`config.mk`:
```
export PLATFORM = ihp-sg13g2
export DESIGN_NAME = fp_add
export DESIGN_NICKNAME = d
export VERILOG_FILES = /design/src/rtl/fp_pkg.sv /design/src/rtl/fp_lzc24.sv /design/src/rtl/fp_add.sv
export SDC_FILE = /design/constraint.sdc
export NUM_CORES = 1
export LEC_CHECK = 0
export ABC_AREA = 1
export BUFFER_PORTS_ARGS = -buffer_cell sg13g2_buf_2
export CORE_ASPECT_RATIO = 1.25
export CORE_MARGIN = 22
export CORE_UTILIZATION = 35
export CTS_CLUSTER_DIAMETER = 40
export DETAILED_ROUTE_END_ITERATION = 8
export PLACE_DENSITY = 0.58
export SLEW_MARGIN = 10
export SYNTH_ARGS = -nofsm -noshare
export SYNTH_HDL_FRONTEND = slang
export SYNTH_SLANG_ARGS = --single-unit
```
`constraint.sdc`:
```
create_clock -name clk -period 6.7 [get_ports clk]
set_input_delay 0.67 -clock clk [delete_from_list [all_inputs] [get_ports clk]]
set_output_delay 0.67 -clock clk [all_outputs]
set_load 0.005 [all_outputs]
```
`src/rtl/fp_pkg.sv`:
```
// Shared binary32 format constants, unpacked-operand type and the unpack helper
// used by the floating-point adder.
package fp_pkg;

    localparam int EXP_W   = 8;
    localparam int FRAC_W  = 23;
    localparam int SIG_W   = FRAC_W + 1;
    localparam int BIAS    = 127;
    localparam int EXP_MAX = 255;

    localparam logic [31:0] QNAN = 32'h7FC0_0000;

    typedef struct packed {
        logic             sign;
        logic [EXP_W-1:0] exp;
        logic [SIG_W-1:0] sig;
        logic             is_zero;
        logic             is_inf;
        logic             is_nan;
    } fp_unpacked_t;

    // Subnormals are flushed: any exp==0 encoding counts as a zero of its sign.
    function automatic fp_unpacked_t fp_unpack(input logic [31:0] w);
        fp_unpacked_t u;
        u.sign    = w[31];
        u.exp     = w[30:23];
        u.sig     = {1'b1, w[22:0]};
        u.is_zero = (w[30:23] == '0);
        u.is_inf  = (w[30:23] == EXP_W'(EXP_MAX)) && (w[22:0] == '0);
        u.is_nan  = (w[30:23] == EXP_W'(EXP_MAX)) && (w[22:0] != '0);
        return u;
    endfunction

endpackage

```
`src/rtl/fp_lzc24.sv`:
```
// Leading-zero counter for the 24-bit significand; flags an all-zero input.
module fp_lzc24 (
    input  logic [23:0] data_i,
    output logic [4:0]  count_o,
    output logic        zero_o
);

    always_comb begin
        // NOTE: assign a default before any conditional write so no latch is inferred.
        count_o = 5'd0;
        // Ascending scan: the highest set bit is written last and wins.
        for (int i = 0; i < 24; i++) begin
            if (data_i[i]) begin
                count_o = 5'(23 - i);
            end
        end
    end

    assign zero_o = (data_i == '0);

endmodule

```
`src/rtl/fp_add.sv`:
```
// Single-cycle binary32 adder: combinational align/add/normalize/round with
// one output register; round-to-nearest-even, subnormals flushed to zero.
module fp_add
    import fp_pkg::*;
(
    input  logic              clk,
    input  logic              rst,
    input  logic [31:0]       A_FP,
    input  logic [31:0]       B_FP,
    output logic              sign,
    output logic [EXP_W-1:0]  exponent,
    output logic [FRAC_W-1:0] mantissa
);

    fp_unpacked_t     a_u, b_u;
    logic             big_sign, small_sign;
    logic [EXP_W-1:0] big_exp, small_exp, exp_diff;
    logic [SIG_W-1:0] big_sig, small_sig;
    logic [49:0]      wide_shift;
    logic [26:0]      small_al;
    logic [27:0]      sum_raw;

    logic [4:0]        lz_cnt, shamt;
    logic              lz_zero;
    logic [26:0]       norm;
    logic signed [9:0] exp_n, exp_f;
    logic [24:0]       mant_r;
    logic              rnd_up;
    logic [31:0]       res_d, res_q;

    always_comb begin
        a_u = fp_unpack(A_FP);
        b_u = fp_unpack(B_FP);

        // Magnitude order is plain unsigned order of {exp, frac}.
        if (A_FP[30:0] >= B_FP[30:0]) begin
            big_sign = a_u.sign;  big_exp = a_u.exp;  big_sig = a_u.sig;
            small_sign = b_u.sign; small_exp = b_u.exp; small_sig = b_u.sig;
        end else begin
            big_sign = b_u.sign;  big_exp = b_u.exp;  big_sig = b_u.sig;
            small_sign = a_u.sign; small_exp = a_u.exp; small_sig = a_u.sig;
        end

        exp_diff   = big_exp - small_exp;
        wide_shift = {small_sig, 26'b0} >> exp_diff;
        if (exp_diff >= 8'd26) begin
            small_al = 27'd1;
        end else begin
            small_al = {wide_shift[49:24], |wide_shift[23:0]};
        end

        if (big_sign ^ small_sign) begin
            sum_raw = {1'b0, big_sig, 3'b0} - {1'b0, small_al};
        end else begin
            sum_raw = {1'b0, big_sig, 3'b0} + {1'b0, small_al};
        end
    end

    fp_lzc24 u_lzc (
        .data_i  (sum_raw[26:3]),
        .count_o (lz_cnt),
        .zero_o  (lz_zero)
    );

    always_comb begin
        shamt = 5'd0;
        if (sum_raw[27]) begin
            norm  = {sum_raw[27:2], sum_raw[1] | sum_raw[0]};
            exp_n = 10'(big_exp) + 10'd1;
        end else begin
            // Upper 24 bits can only be empty after a one-place alignment, leaving the guard bit.
            shamt = lz_zero ? 5'd24 : lz_cnt;
            norm  = sum_raw[26:0] << shamt;
            exp_n = 10'(big_exp) - 10'(shamt);
        end

        rnd_up = norm[2] & (norm[1] | norm[0] | norm[3]);
        mant_r = {1'b0, norm[26:3]} + 25'(rnd_up);
        exp_f  = exp_n + 10'(mant_r[24]);

        if (a_u.is_nan || b_u.is_nan || (a_u.is_inf && b_u.is_inf && (a_u.sign != b_u.sign))) begin
            res_d = QNAN;
        end else if (a_u.is_inf) begin
            res_d = {a_u.sign, 8'hFF, 23'b0};
        end else if (b_u.is_inf) begin
            res_d = {b_u.sign, 8'hFF, 23'b0};
        end else if (a_u.is_zero && b_u.is_zero) begin
            res_d = {a_u.sign & b_u.sign, 31'b0};
        end else if (a_u.is_zero) begin
            res_d = B_FP;
        end else if (b_u.is_zero) begin
            res_d = A_FP;
        end else if (sum_raw == '0) begin
            res_d = 32'b0;
        end else if (exp_f < 10'sd1) begin
            res_d = {big_sign, 31'b0};
        end else if (exp_f >= 10'sd255) begin
            res_d = {big_sign, 8'hFF, 23'b0};
        end else begin
            res_d = {big_sign, exp_f[7:0], mant_r[22:0]};
        end
    end

    always_ff @(posedge clk or posedge rst) begin
        // NOTE: state is written with non-blocking assignments only.
        if (rst) begin
            res_q <= 32'b0;
        end else begin
            res_q <= res_d;
        end
    end

    assign sign     = res_q[31];
    assign exponent = res_q[30:23];
    assign mantissa = res_q[22:0];

endmodule

```
# Yosys cells after proc, flatten, opt, wreduce, memory -nomap -nowiden
# Index checks and enable logic that the tools add are counted.
[op_classes] n_addsub=7 order_cmp=4 n_eq_ne=3 shifts=2 muxes=44 bitwise=6 reduce_logical=18
[ops] operator="2-to-1 mux 32 bit" n=7
[ops] operator="2-to-1 mux 5 bit" n=25
[ops] operator="2-to-1 mux 31 bit" n=2
[ops] operator="2-to-1 mux 27 bit" n=2
[ops] operator="right shift 50 x 8 -> 50 bit" n=1
[ops] operator="zero test 23 bit" n=2
[ops] operator="2-to-1 mux 23 bit" n=2
[ops] operator="nonzero test 23 bit" n=2
[ops] operator=">= comparator 31 bit" n=1
[ops] operator="adder 27 x 27 -> 28 bit" n=1
[ops] operator="zero test 28 bit" n=1
[ops] operator="2-to-1 mux 28 bit" n=1
[ops] operator="subtractor 27 x 27 -> 28 bit" n=1
[ops] operator="<< shifter 27 x 5 -> 27 bit" n=1
[ops] operator="adder 24 x 1 -> 25 bit" n=1
[ops] operator="zero test 24 bit" n=1
[ops] operator="OR reduction 24 bit" n=1
[ops] operator="equality test 8 bit (second input constant)" n=2
[ops] operator="zero test 8 bit" n=2
[ops] operator="2-to-1 mux 8 bit" n=2
[ops] operator="adder 10 x 1 -> 10 bit" n=1
[ops] operator=">= comparator 10 x 9 -> 1 bit (second input constant)" n=1
[ops] operator="less-than comparator 10 x 2 -> 1 bit (second input constant)" n=1
[ops] operator="2-to-1 mux 10 bit" n=1
[ops] operator="other kinds (11)" n=22
[word_totals] register_bits=32 in_bits=66 out_inout_bits=32

# Depth between registers and ports, before layout
# Gate-level depths: netlist of run 1.
[logic_depth] ltp_word=50 depth_mapped=106

# Hierarchy
# From an unflattened synthesis of run 1, not the netlist that was laid out.
[unflattened] hier_cells=1959 area_unflattened_um2=18469.7
[modules_own_cells] module="fp_add" instances=1 cells_each=1884 area_each_um2=17796.6
[modules_own_cells] module="fp_lzc24" instances=1 cells_each=75 area_each_um2=673.1

# Worst setup path after synthesis of run 1
# OpenSTA, ideal clock, no wires.
[synth_path] path_type="input port to flip-flop" startpoint="input port A_FP[30]" endpoint="register res_q[14]" arrival_time_ns=6.900 required_time_ns=6.578 setup_slack_ns=-0.323 path_stages=94 cell_sequence="buf_2 -> xor2_1 -> nor4_2 -> nand3_1 -> buf_4 -> a21oi_1 -> nor2_2 -> nand2_2 -> buf_8 -> nand2_2 -> nand3_1 -> nand2_2 -> nand2_2 -> nand2_2 -> nand2_2 -> nand2_2 -> nand2_2 -> nand2_2 -> [58 not listed] -> nand4_1 -> buf_4 -> nor3_2 -> nand4_1 -> buf_4 -> nor3_2 -> nand4_1 -> buf_4 -> nor3_2 -> nand3_1 -> nor2_1 -> nor2_2 -> nand3_1 -> nor2b_2 -> nor2_2 -> buf_8 -> nand4_1 -> a21oi_2"
[synth_via] elab_chain_cells=50 elab_cells_between_ends=74 cone_classes="7 x add/sub; 4 x order compare; 1 x eq/ne; 2 x shift; 44 x mux; 5 x bitwise; 11 x reduce/logical"
[synth_rtl] element="start, declared" line="fp_add.sv:8" rtl="input logic [31:0] A_FP,"
[synth_rtl] element=">= comparator 31 bit" line="fp_add.sv:36" rtl="if (A_FP[30:0] >= B_FP[30:0]) begin"
[synth_rtl] element="2-to-1 mux 8 bit" line="fp_add.sv:36"
[synth_rtl] element="subtractor 8 bit" line="fp_add.sv:44" rtl="exp_diff = big_exp - small_exp;"
[synth_rtl] element="right shift 50 x 8 -> 50 bit" line="fp_add.sv:45" rtl="wide_shift = {small_sig, 26'b0} >> exp_diff;"
[synth_rtl] element="OR reduction 24 bit" line="fp_add.sv:49" rtl="small_al = {wide_shift[49:24], |wide_shift[23:0]};"
[synth_rtl] element="2-to-1 mux 27 bit" line="fp_add.sv:46" rtl="if (exp_diff >= 8'd26) begin"
[synth_rtl] element="adder 27 x 27 -> 28 bit or subtractor 27 x 27 -> 28 bit (tied branches)" line="fp_add.sv:55, fp_add.sv:53"
[synth_rtl] element="2-to-1 mux 28 bit" line="fp_add.sv:52" rtl="if (big_sign ^ small_sign) begin"
[synth_rtl] element="[35 not listed]"
[synth_rtl] element="2-to-1 mux 32 bit" line="fp_add.sv:93" rtl="end else if (sum_raw == '0) begin"
[synth_rtl] element="2-to-1 mux 32 bit" line="fp_add.sv:91" rtl="end else if (b_u.is_zero) begin"
[synth_rtl] element="2-to-1 mux 32 bit" line="fp_add.sv:89" rtl="end else if (a_u.is_zero) begin"
[synth_rtl] element="2-to-1 mux 32 bit" line="fp_add.sv:87" rtl="end else if (a_u.is_zero && b_u.is_zero) begin"
[synth_rtl] element="2-to-1 mux 32 bit" line="fp_add.sv:85" rtl="end else if (b_u.is_inf) begin"
[synth_rtl] element="2-to-1 mux 32 bit" line="fp_add.sv:83" rtl="end else if (a_u.is_inf) begin"
[synth_rtl] element="2-to-1 mux 32 bit *" line="fp_add.sv:81" rtl="if (a_u.is_nan || b_u.is_nan || (a_u.is_inf && b_u.is_inf && (a_u.sign != b_u.sign))) begin"
[synth_rtl] element="named net res_d[14]" line="fp_add.sv:29" rtl="logic [31:0] res_d, res_q;"
[synth_rtl] element="end signal, assigned" line="fp_add.sv:109" rtl="res_q <= res_d;"
[synth_rtl] element="end, declared" line="fp_add.sv:29"
# Mark *: on every way through the listed nets, which the timed path passes. The rest lies on a longest branch.

# Final worst setup path of run 1
[layout_path] startpoint="input port B_FP[22]" endpoint="register res_q[17]"
[layout_via] elab_chain_cells=50 elab_cells_between_ends=73 cone_classes="7 x add/sub; 4 x order compare; 2 x shift; 44 x mux; 5 x bitwise; 11 x reduce/logical"
[layout_rtl] element="start, declared" line="fp_add.sv:9" rtl="input logic [31:0] B_FP,"
[layout_rtl] element=">= comparator 31 bit" line="fp_add.sv:36"
[layout_rtl] element="2-to-1 mux 8 bit" line="fp_add.sv:36"
[layout_rtl] element="subtractor 8 bit" line="fp_add.sv:44"
[layout_rtl] element="right shift 50 x 8 -> 50 bit" line="fp_add.sv:45"
[layout_rtl] element="OR reduction 24 bit" line="fp_add.sv:49"
[layout_rtl] element="2-to-1 mux 27 bit" line="fp_add.sv:46"
[layout_rtl] element="adder 27 x 27 -> 28 bit or subtractor 27 x 27 -> 28 bit (tied branches)" line="fp_add.sv:55, fp_add.sv:53"
[layout_rtl] element="2-to-1 mux 28 bit" line="fp_add.sv:52"
[layout_rtl] element="[35 not listed]"
[layout_rtl] element="2-to-1 mux 32 bit" line="fp_add.sv:93"
[layout_rtl] element="2-to-1 mux 32 bit" line="fp_add.sv:91"
[layout_rtl] element="2-to-1 mux 32 bit" line="fp_add.sv:89"
[layout_rtl] element="2-to-1 mux 32 bit" line="fp_add.sv:87"
[layout_rtl] element="2-to-1 mux 32 bit" line="fp_add.sv:85"
[layout_rtl] element="2-to-1 mux 32 bit" line="fp_add.sv:83"
[layout_rtl] element="2-to-1 mux 32 bit *" line="fp_add.sv:81"
[layout_rtl] element="named net res_d[17]" line="fp_add.sv:29"
# Marked as above.

==> results of run 1 <==
worst max-delay path by stage:
stage | end | slack, ns | cells past startpoint
3_3_place_gp | res_q[17] | -1.21 | 80
5_1_grt | res_q[17] | -1.97 | 83
4_1_cts | res_q[17] | -0.90 | 87
6_report | res_q[17] | -1.42 | 84
3_5_place_dp | res_q[17] | -1.42 | 81
2_1_floorplan | res_q[14] | -0.26 | 90
cell type report:
type                    instances  area (um2)  area share [%]
multi-input cells            1528       14100            54.5
inverters                     218        1320            5.11
repair buffers               1039        8650            33.5
clock buffers                   9         212           0.822
flip-flops and latches         32        1570            6.07
layer usage:
metal   track usage (%)  share of wire [%]  vias up
Metal5                0              0.021        -
Metal4             1.63                 12        4
Metal3             14.3                 38      976
Metal2             29.2                 50     7204
Metal1                -                  -     8083
stage by stage:
step	worst slack, ns	cells	total power, mW
floorplan	-0.256	1919	1.35
global placement	-1.21	2648	2.04
detailed placement	-1.42	2650	2.06
CTS	-0.904	2786	2.31
global route	-1.97	2826	2.61
finish	-1.42	2826	2.42
power groups by stage:
stage	Clock, mW	Combinational [mW]	Sequential [mW]
floorplan	0	0.962	0.384
global placement	0	1.64	0.395
detailed placement	0	1.66	0.394
CTS	0.157	1.76	0.392
global route	0.164	2.05	0.397
finish	0.156	1.87	0.392
cells in the final DEF, fill, tap and decap left out, types with 44 or more instances in the layout:
master / count
sg13g2_inv_1: 179
sg13g2_buf_1: 841
sg13g2_nand2_1: 365
sg13g2_a21oi_1: 114
sg13g2_nand2_2: 157
sg13g2_nand3_1: 230
sg13g2_nor2_1: 164
sg13g2_nand4_1: 44
sg13g2_o21ai_1: 182
sg13g2_buf_8: 49
sg13g2_buf_2: 149
worst min-delay path, delay by kind of cell:
| kind | cells | cell delay, ns |
|---|---|---|
| AOI/OAI and AO/OA | 2 | 0.16 |
| buffers and inverters | 1 | 0.08 |
logic make-up after synthesis:
group	synth area share [%]
simple gates	52.0
buf+inv	17.4
mux	0.689
compound gates	18.4
xor+xnor	2.99
flops	8.50
what timing repair did:
action	CTS	global route
resized for setup	73	71
hold endpoints to repair	0	0
setup buffers	128	50
pin swaps	45	119
setup endpoints to repair	31	32
hold buffers	0	0
==> results.rst, run 1 <==
.. list-table::
   :header-rows: 1

   * - Metric
     - Value
   * - Result of the run
     - complete, but fails checks
   * - Violations in the final reports
     - setup timing
   * - Startpoint of the most critical setup path
     - B_FP[22]
   * - Number of cells traversed by the worst hold path
     - 3
   * - Iter 0 DRT Violations
     - 1326
   * - Cell area after synthesis
     - 0.0184 mm2
   * - Average cell area after synthesis
     - 9.61 um2
   * - Maximum number of pins on one net before global-route repair
     - 9
   * - Required time at the endpoint of the critical path
     - 6.74 ns
   * - HP Class
     - input port to flip-flop
   * - Num ports
     - 98
   * - Proportion of power drawn by combinational gates
     - 77.3%
   * - Number of antenna violations at the first check in global routing
     - 0
   * - Avg Vias per Cell
     - 5.76
   * - Total die area
     - 0.0749 mm2
   * - Category of cells accounting for the largest share of critical-path delay
     - simple AND/OR/NAND/NOR gates
   * - Slew HR
     - 83.2%
   * - Detailed-routing iteration count for the pre-antenna-repair pass
     - 4
   * - Routed Metal3 length
     - 23.7 mm
   * - Largest registers in the final layout
     - res_q (32)
   * - Worst Path Class, Setup
     - input port to flip-flop
   * - Number of setup violations in the final report
     - 31
   * - Part of the power in registers
     - 16.2%
   * - Nets@finish
     - 2894
   * - Final RePlAce weighted congestion
     - 0.565
   * - Post-Route Utilization
     - 49.8%
   * - Maximum ir drop on the vdd rail
     - 0.00157 V
   * - Pins over their fanout limit
     - 0
   * - Sw Ratio
     - 47.3%
   * - Hold EP
     - res_q[1]
   * - Tapcells
     - 0
   * - Routed Antenna Nets
     - 0
   * - Die span in y
     - 301 um
   * - WL final
     - 63.0 mm
   * - Routed vias
     - 16300
   * - Number of slew-limit violations in the final report
     - 0
   * - Worst Setup End Kind
     - flip-flop
   * - Die extent in x
     - 249 um
   * - Proportion of layout cells with a drive suffix above 1
     - 17.3%
   * - Shortest clock period the worst path allows after layout
     - 8.12 ns
   * - Synth cell types
     - 39
   * - Cell at the root of the clock tree
     - sg13g2_buf_8
   * - Startpoint of the tightest hold check path
     - A_FP[1]
   * - Register with the most flip-flops
     - res_q
   * - Drt drc
     - 0
   * - Clock share of power
     - 6.5%
   * - Syn_nets
     - 1985
   * - Vias in the first global route
     - 14500
   * - Metal4 wire len
     - 7.69 mm
   * - Largest stage delay, worst path
     - 0.20 ns
   * - CTS tree
     - done
   * - DPL Wire Length
     - 53.0 mm
   * - Number of sinks on the clock net
     - 32
   * - Final period util
     - 121%
   * - Measured slew at the worst slew-check pin
     - 0.421 ns
   * - Maximum level of the CTS H-tree
     - 3
   * - P_leak
     - 1740 nW
   * - Number of buffers added by the clock tree synthesis step
     - 9
   * - P_int
     - 1.27 mW
   * - Flip-flop count of the largest register, all copies and words added
     - 32
   * - Starting density of the core
     - 35.5%
   * - Worst slack on hold paths
     - 0.777 ns
   * - Proportion of netlist area held by the largest area contributor
     - 17.1%
   * - Area leader, netlist
     - sg13g2_nand2_1
   * - Tot GR Track Use
     - 10.8%
   * - Kind of start point of the critical path
     - input port
   * - Setup repair after global routing missed its margin
     - true
   * - Number of cells produced by synthesis
     - 1919
   * - Core Footprint
     - 0.0519 mm2
   * - Final standard cell area without fillers
     - 0.0258 mm2
   * - Metal2 layer wirelength in the final routing
     - 31.6 mm
   * - Arr. time, crit path
     - 8.17 ns
   * - Post-DR wirelength/cell
     - 22.3 um
   * - Primary flip-flop cell chosen by synthesis mapping
     - sg13g2_dfrbpq_1
   * - Clock transition at path regs
     - 0.03 ns
   * - MaxCap Viol Count
     - 0
   * - Total net switching power
     - 1.14 mW
   * - Count of yosys warnings during synthesis
     - 1
   * - Maximum frequency from static timing analysis
     - 123 MHz
   * - Site row count
     - 67
   * - Total power density per cell area
     - 93.6 mW/mm2
   * - Number of antenna repair diodes
     - 0
   * - Area Overhead vs Synth
     - 40.1%
   * - Maximum count of clock buffers along a single path
     - 2
   * - Cell types occupying the most area after synthesis
     - sg13g2_nand2_1 (17%), sg13g2_nand3_1 (11%), sg13g2_o21ai_1 (9.0%)
   * - First-pass GRT wire length
     - 95.5 mm
   * - Critical path buffers and inverters
     - 10
   * - Number of buffer cells added on primary ports
     - 97
   * - Fillers
     - 3389
   * - Final setup slack of the worst path
     - -1.42 ns
   * - Fraction of the yosys area taken by sequential cells
     - 8.50%
   * - Most numerous cell in the Yosys netlist
     - sg13g2_nand2_1
   * - Post-Place Cell Area
     - 0.0236 mm2
   * - Critical path's slowest cell
     - sg13g2_nand4_1
   * - GRT Residual Overflow
     - 0
   * - Final count of hold timing violations
     - 0
   * - Most frequent cells after synthesis
     - sg13g2_nand2_1 (435), sg13g2_nand3_1 (230), sg13g2_inv_1 (185)
   * - Most frequent CP cell
     - sg13g2_nand2_2
   * - Largest fanout on the critical path
     - 7
   * - Number of synthesized register bits
     - 32
   * - Setup total negative slack
     - -41.62 ns
No activity file was read; power rests on OpenSTA's default activity.
==> run 2, diff against run 1 <==
- SKIP_CTS_REPAIR_TIMING: unset -> 1
==> results.rst, run 2 (synthesis results as in run 1) <==
.. list-table::
   :header-rows: 1

   * - Metric
     - Value
   * - Result of the run
     - complete, but fails checks
   * - Violations in the final reports
     - setup timing
   * - Category of cells accounting for the largest share of critical-path delay
     - simple AND/OR/NAND/NOR gates
   * - Critical path's slowest cell
     - sg13g2_nand4_1
   * - Register with the most flip-flops
     - res_q
   * - Proportion of power drawn by combinational gates
     - 76.5% (-0.8 points)
   * - Starting density of the core
     - 35.5% (unchanged)
   * - CTS tree
     - done
   * - Number of setup violations in the final report
     - 31 (unchanged)
   * - Final standard cell area without fillers
     - 0.0249 mm2 (-3.6%)
   * - Total die area
     - 0.0749 mm2 (unchanged)
   * - Avg Vias per Cell
     - 5.72 (-0.55%)
   * - Largest stage delay, worst path
     - 0.20 ns (about the same)
   * - First-pass GRT wire length
     - 91.1 mm (-4.6%)
   * - Pins over their fanout limit
     - 0 (unchanged)
   * - Die extent in x
     - 249 um (unchanged)
   * - P_int
     - 1.23 mW (-3.5%)
   * - Worst Setup End Kind
     - flip-flop
   * - Number of sinks on the clock net
     - 32 (unchanged)
   * - Number of buffers added by the clock tree synthesis step
     - 9 (unchanged)
   * - Final period util
     - 120% (-1.1 points)
   * - Clock share of power
     - 6.7% (+0.2 points)
   * - Nets@finish
     - 2785 (-3.8%)
   * - Number of cells traversed by the worst hold path
     - 3 (unchanged)
   * - Number of slew-limit violations in the final report
     - 0 (unchanged)
   * - Count of placed standard cells in the final layout, fillers left out
     - 2717 (-3.9%)
   * - Site row count
     - 67 (unchanged)
   * - Part of the power in registers
     - 16.8% (+0.6 points)
   * - Number of buffer cells added on primary ports
     - 97 (unchanged)
   * - Vias in the first global route
     - 14000 (-4.0%)
   * - Final RePlAce weighted congestion
     - 0.565 (unchanged)
   * - Core Footprint
     - 0.0519 mm2 (unchanged)
   * - Cell depth of the worst setup path
     - 84 (unchanged)
   * - Number of antenna violations at the first check in global routing
     - 0 (unchanged)
   * - Kind of start point of the critical path
     - input port
   * - Iter 0 DRT Violations
     - 1184 (-11%)
   * - Maximum number of pins on one net before global-route repair
     - 9 (unchanged)
   * - Sw Ratio
     - 47.2% (about the same)
   * - Total power density per cell area
     - 93.6 mW/mm2 (about the same)
   * - Post-Place Cell Area
     - 0.0236 mm2 (unchanged)
   * - Metal4 wire len
     - 6.35 mm (-17%)
   * - Largest registers in the final layout
     - res_q (32)
   * - Num ports
     - 98 (unchanged)
   * - Number of antenna repair diodes
     - 0 (unchanged)
   * - Critical path buffers and inverters
     - 11 (+1)
   * - Routed Metal3 length
     - 23.3 mm (-1.8%)
   * - Drt drc
     - 0 (unchanged)
   * - Largest fanout on the critical path
     - 7 (unchanged)
   * - Worst slack, placed
     - -1.42 ns (unchanged)
   * - Die span in y
     - 301 um (unchanged)
   * - Worst Path Class, Setup
     - input port to flip-flop
   * - Setup repair after global routing missed its margin
     - true
   * - Timing endpoint of the critical path
     - res_q[2]
   * - Startpoint of the most critical setup path
     - B_FP[22]
   * - Measured slew at the worst slew-check pin
     - 0.415 ns (-0.00638 ns)
   * - GRT Residual Overflow
     - 0 (unchanged)
   * - Post-DR wirelength/cell
     - 22.4 um (+0.23%)
   * - Shortest clock period the worst path allows after layout
     - 8.05 ns (-0.0709 ns)
   * - Cell at the root of the clock tree
     - sg13g2_buf_8
   * - Routed vias
     - 15600 (-4.4%)
   * - DPL Wire Length
     - 53.0 mm (unchanged)
   * - Required time at the endpoint of the critical path
     - 6.74 ns (about the same)
   * - Detailed-routing iteration count for the pre-antenna-repair pass
     - 5 (+1)
   * - Total net switching power
     - 1.10 mW (-3.6%)
   * - Tapcells
     - 0 (unchanged)
   * - Maximum level of the CTS H-tree
     - 3 (unchanged)
   * - Placed instance count
     - 2650 (unchanged)
   * - Proportion of layout cells with a drive suffix above 1
     - 17.2% (-0.080 points)
   * - Final setup slack of the worst path
     - -1.35 ns (+0.0709 ns)
   * - Routed Antenna Nets
     - 0 (unchanged)
   * - Maximum frequency from static timing analysis
     - 124 MHz (+0.88%)
   * - WL final
     - 60.7 mm (-3.6%)
   * - Maximum ir drop on the vdd rail
     - 0.00297 V (+89%)
   * - Flip-flop count of the largest register, all copies and words added
     - 32 (unchanged)
   * - Clock transition at path regs
     - 0.03 ns (about the same)
   * - Area Overhead vs Synth
     - 35.0%
   * - Most frequent CP cell
     - sg13g2_nand2_2
   * - Metal2 layer wirelength in the final routing
     - 31.1 mm (-1.8%)
   * - Tot GR Track Use
     - 10.3% (-0.49 points)
   * - Arr. time, crit path
     - 8.09 ns (-0.08 ns)
   * - HP Class
     - input port to flip-flop
   * - MaxCap Viol Count
     - 0 (unchanged)
   * - Leading cell type in the layout, fill and taps excluded
     - sg13g2_buf_1
   * - Slew HR
     - 83.4% (+0.25 points)
   * - Final count of hold timing violations
     - 0 (unchanged)
   * - Commonest cells after routing, fill and taps aside
     - sg13g2_buf_1 (734), sg13g2_nand2_1 (378), sg13g2_nand3_1 (230)
   * - Maximum count of clock buffers along a single path
     - 2 (unchanged)
   * - P_leak
     - 1780 nW (+2.2%)
==> run 2: changes by cell type in the layout (fill, tap and decap cells not counted), moves of 3 or more <==
cell            change
sg13g2_inv_1        +5
sg13g2_nand2_1     +13
sg13g2_nand2_2     -13
sg13g2_inv_2        -4
sg13g2_buf_1      -107
sg13g2_buf_8        -3
==> run 2: worst min-delay path by stage <==
stage,startpoint,endpoint,slack (ns)
finish,A_FP[1],res_q[1],0.78
global route,A_FP[1],res_q[1],0.78
CTS,A_FP[1],res_q[1],0.76
detailed placement,res_q[30],exponent[7],0.89
global placement,res_q[28],exponent[5],0.89
floorplan,B_FP[25],res_q[25],0.80
==> run 2: cell type report <==
cell class                      instances  area (um2)
Sequential cell                        32        1570
Timing Repair Buffer                  930        7780
Fill cell                            3479       27000
Multi-Input combinational cell       1528       14000
Clock buffer                            9         212
Inverter                              218        1310
==> run 2: metal layers <==
layer / GRT usage, % / part of all wire (%) / vias up
Metal3: 14.1 / 38 / 811
Metal4: 1.28 / 10 / 10
Metal5: 0 / 0.079 / -
Metal2: 27.7 / 51 / 6862
Metal1: - / - / 7870
==> run 2: worst min-delay path: stages <==
cell,delay [ns]
sg13g2_buf_2,0.08
sg13g2_a21oi_1,0.09
sg13g2_a21oi_1,0.07
==> run 2: metrics by stage <==
| stage | power (mW) | setup TNS (ns) | util (%) | hold WS, ns |
|---|---|---|---|---|
| floorplan | 1.35 | -6.27 | - | 0.802 |
| global placement | 2.04 | -33.83 | 45.4 | 0.893 |
| detailed placement | 2.06 | -40.40 | 45.4 | 0.892 |
| CTS | 2.22 | -35.96 | 45.8 | 0.762 |
| global route | 2.52 | -55.69 | 47.9 | 0.780 |
| finish | 2.33 | -39.35 | 47.9 | 0.777 |
==> run 2: power by group through the flow <==
| stage | sequential [mW] | clock (mW) | combinational (mW) |
|---|---|---|---|
| 2_1_floorplan | 0.384 | 0 | 0.962 |
| 3_3_place_gp | 0.395 | 0 | 1.64 |
| 3_5_place_dp | 0.394 | 0 | 1.66 |
| 4_1_cts | 0.392 | 0.157 | 1.67 |
| 5_1_grt | 0.397 | 0.164 | 1.96 |
| 6_report | 0.392 | 0.157 | 1.78 |
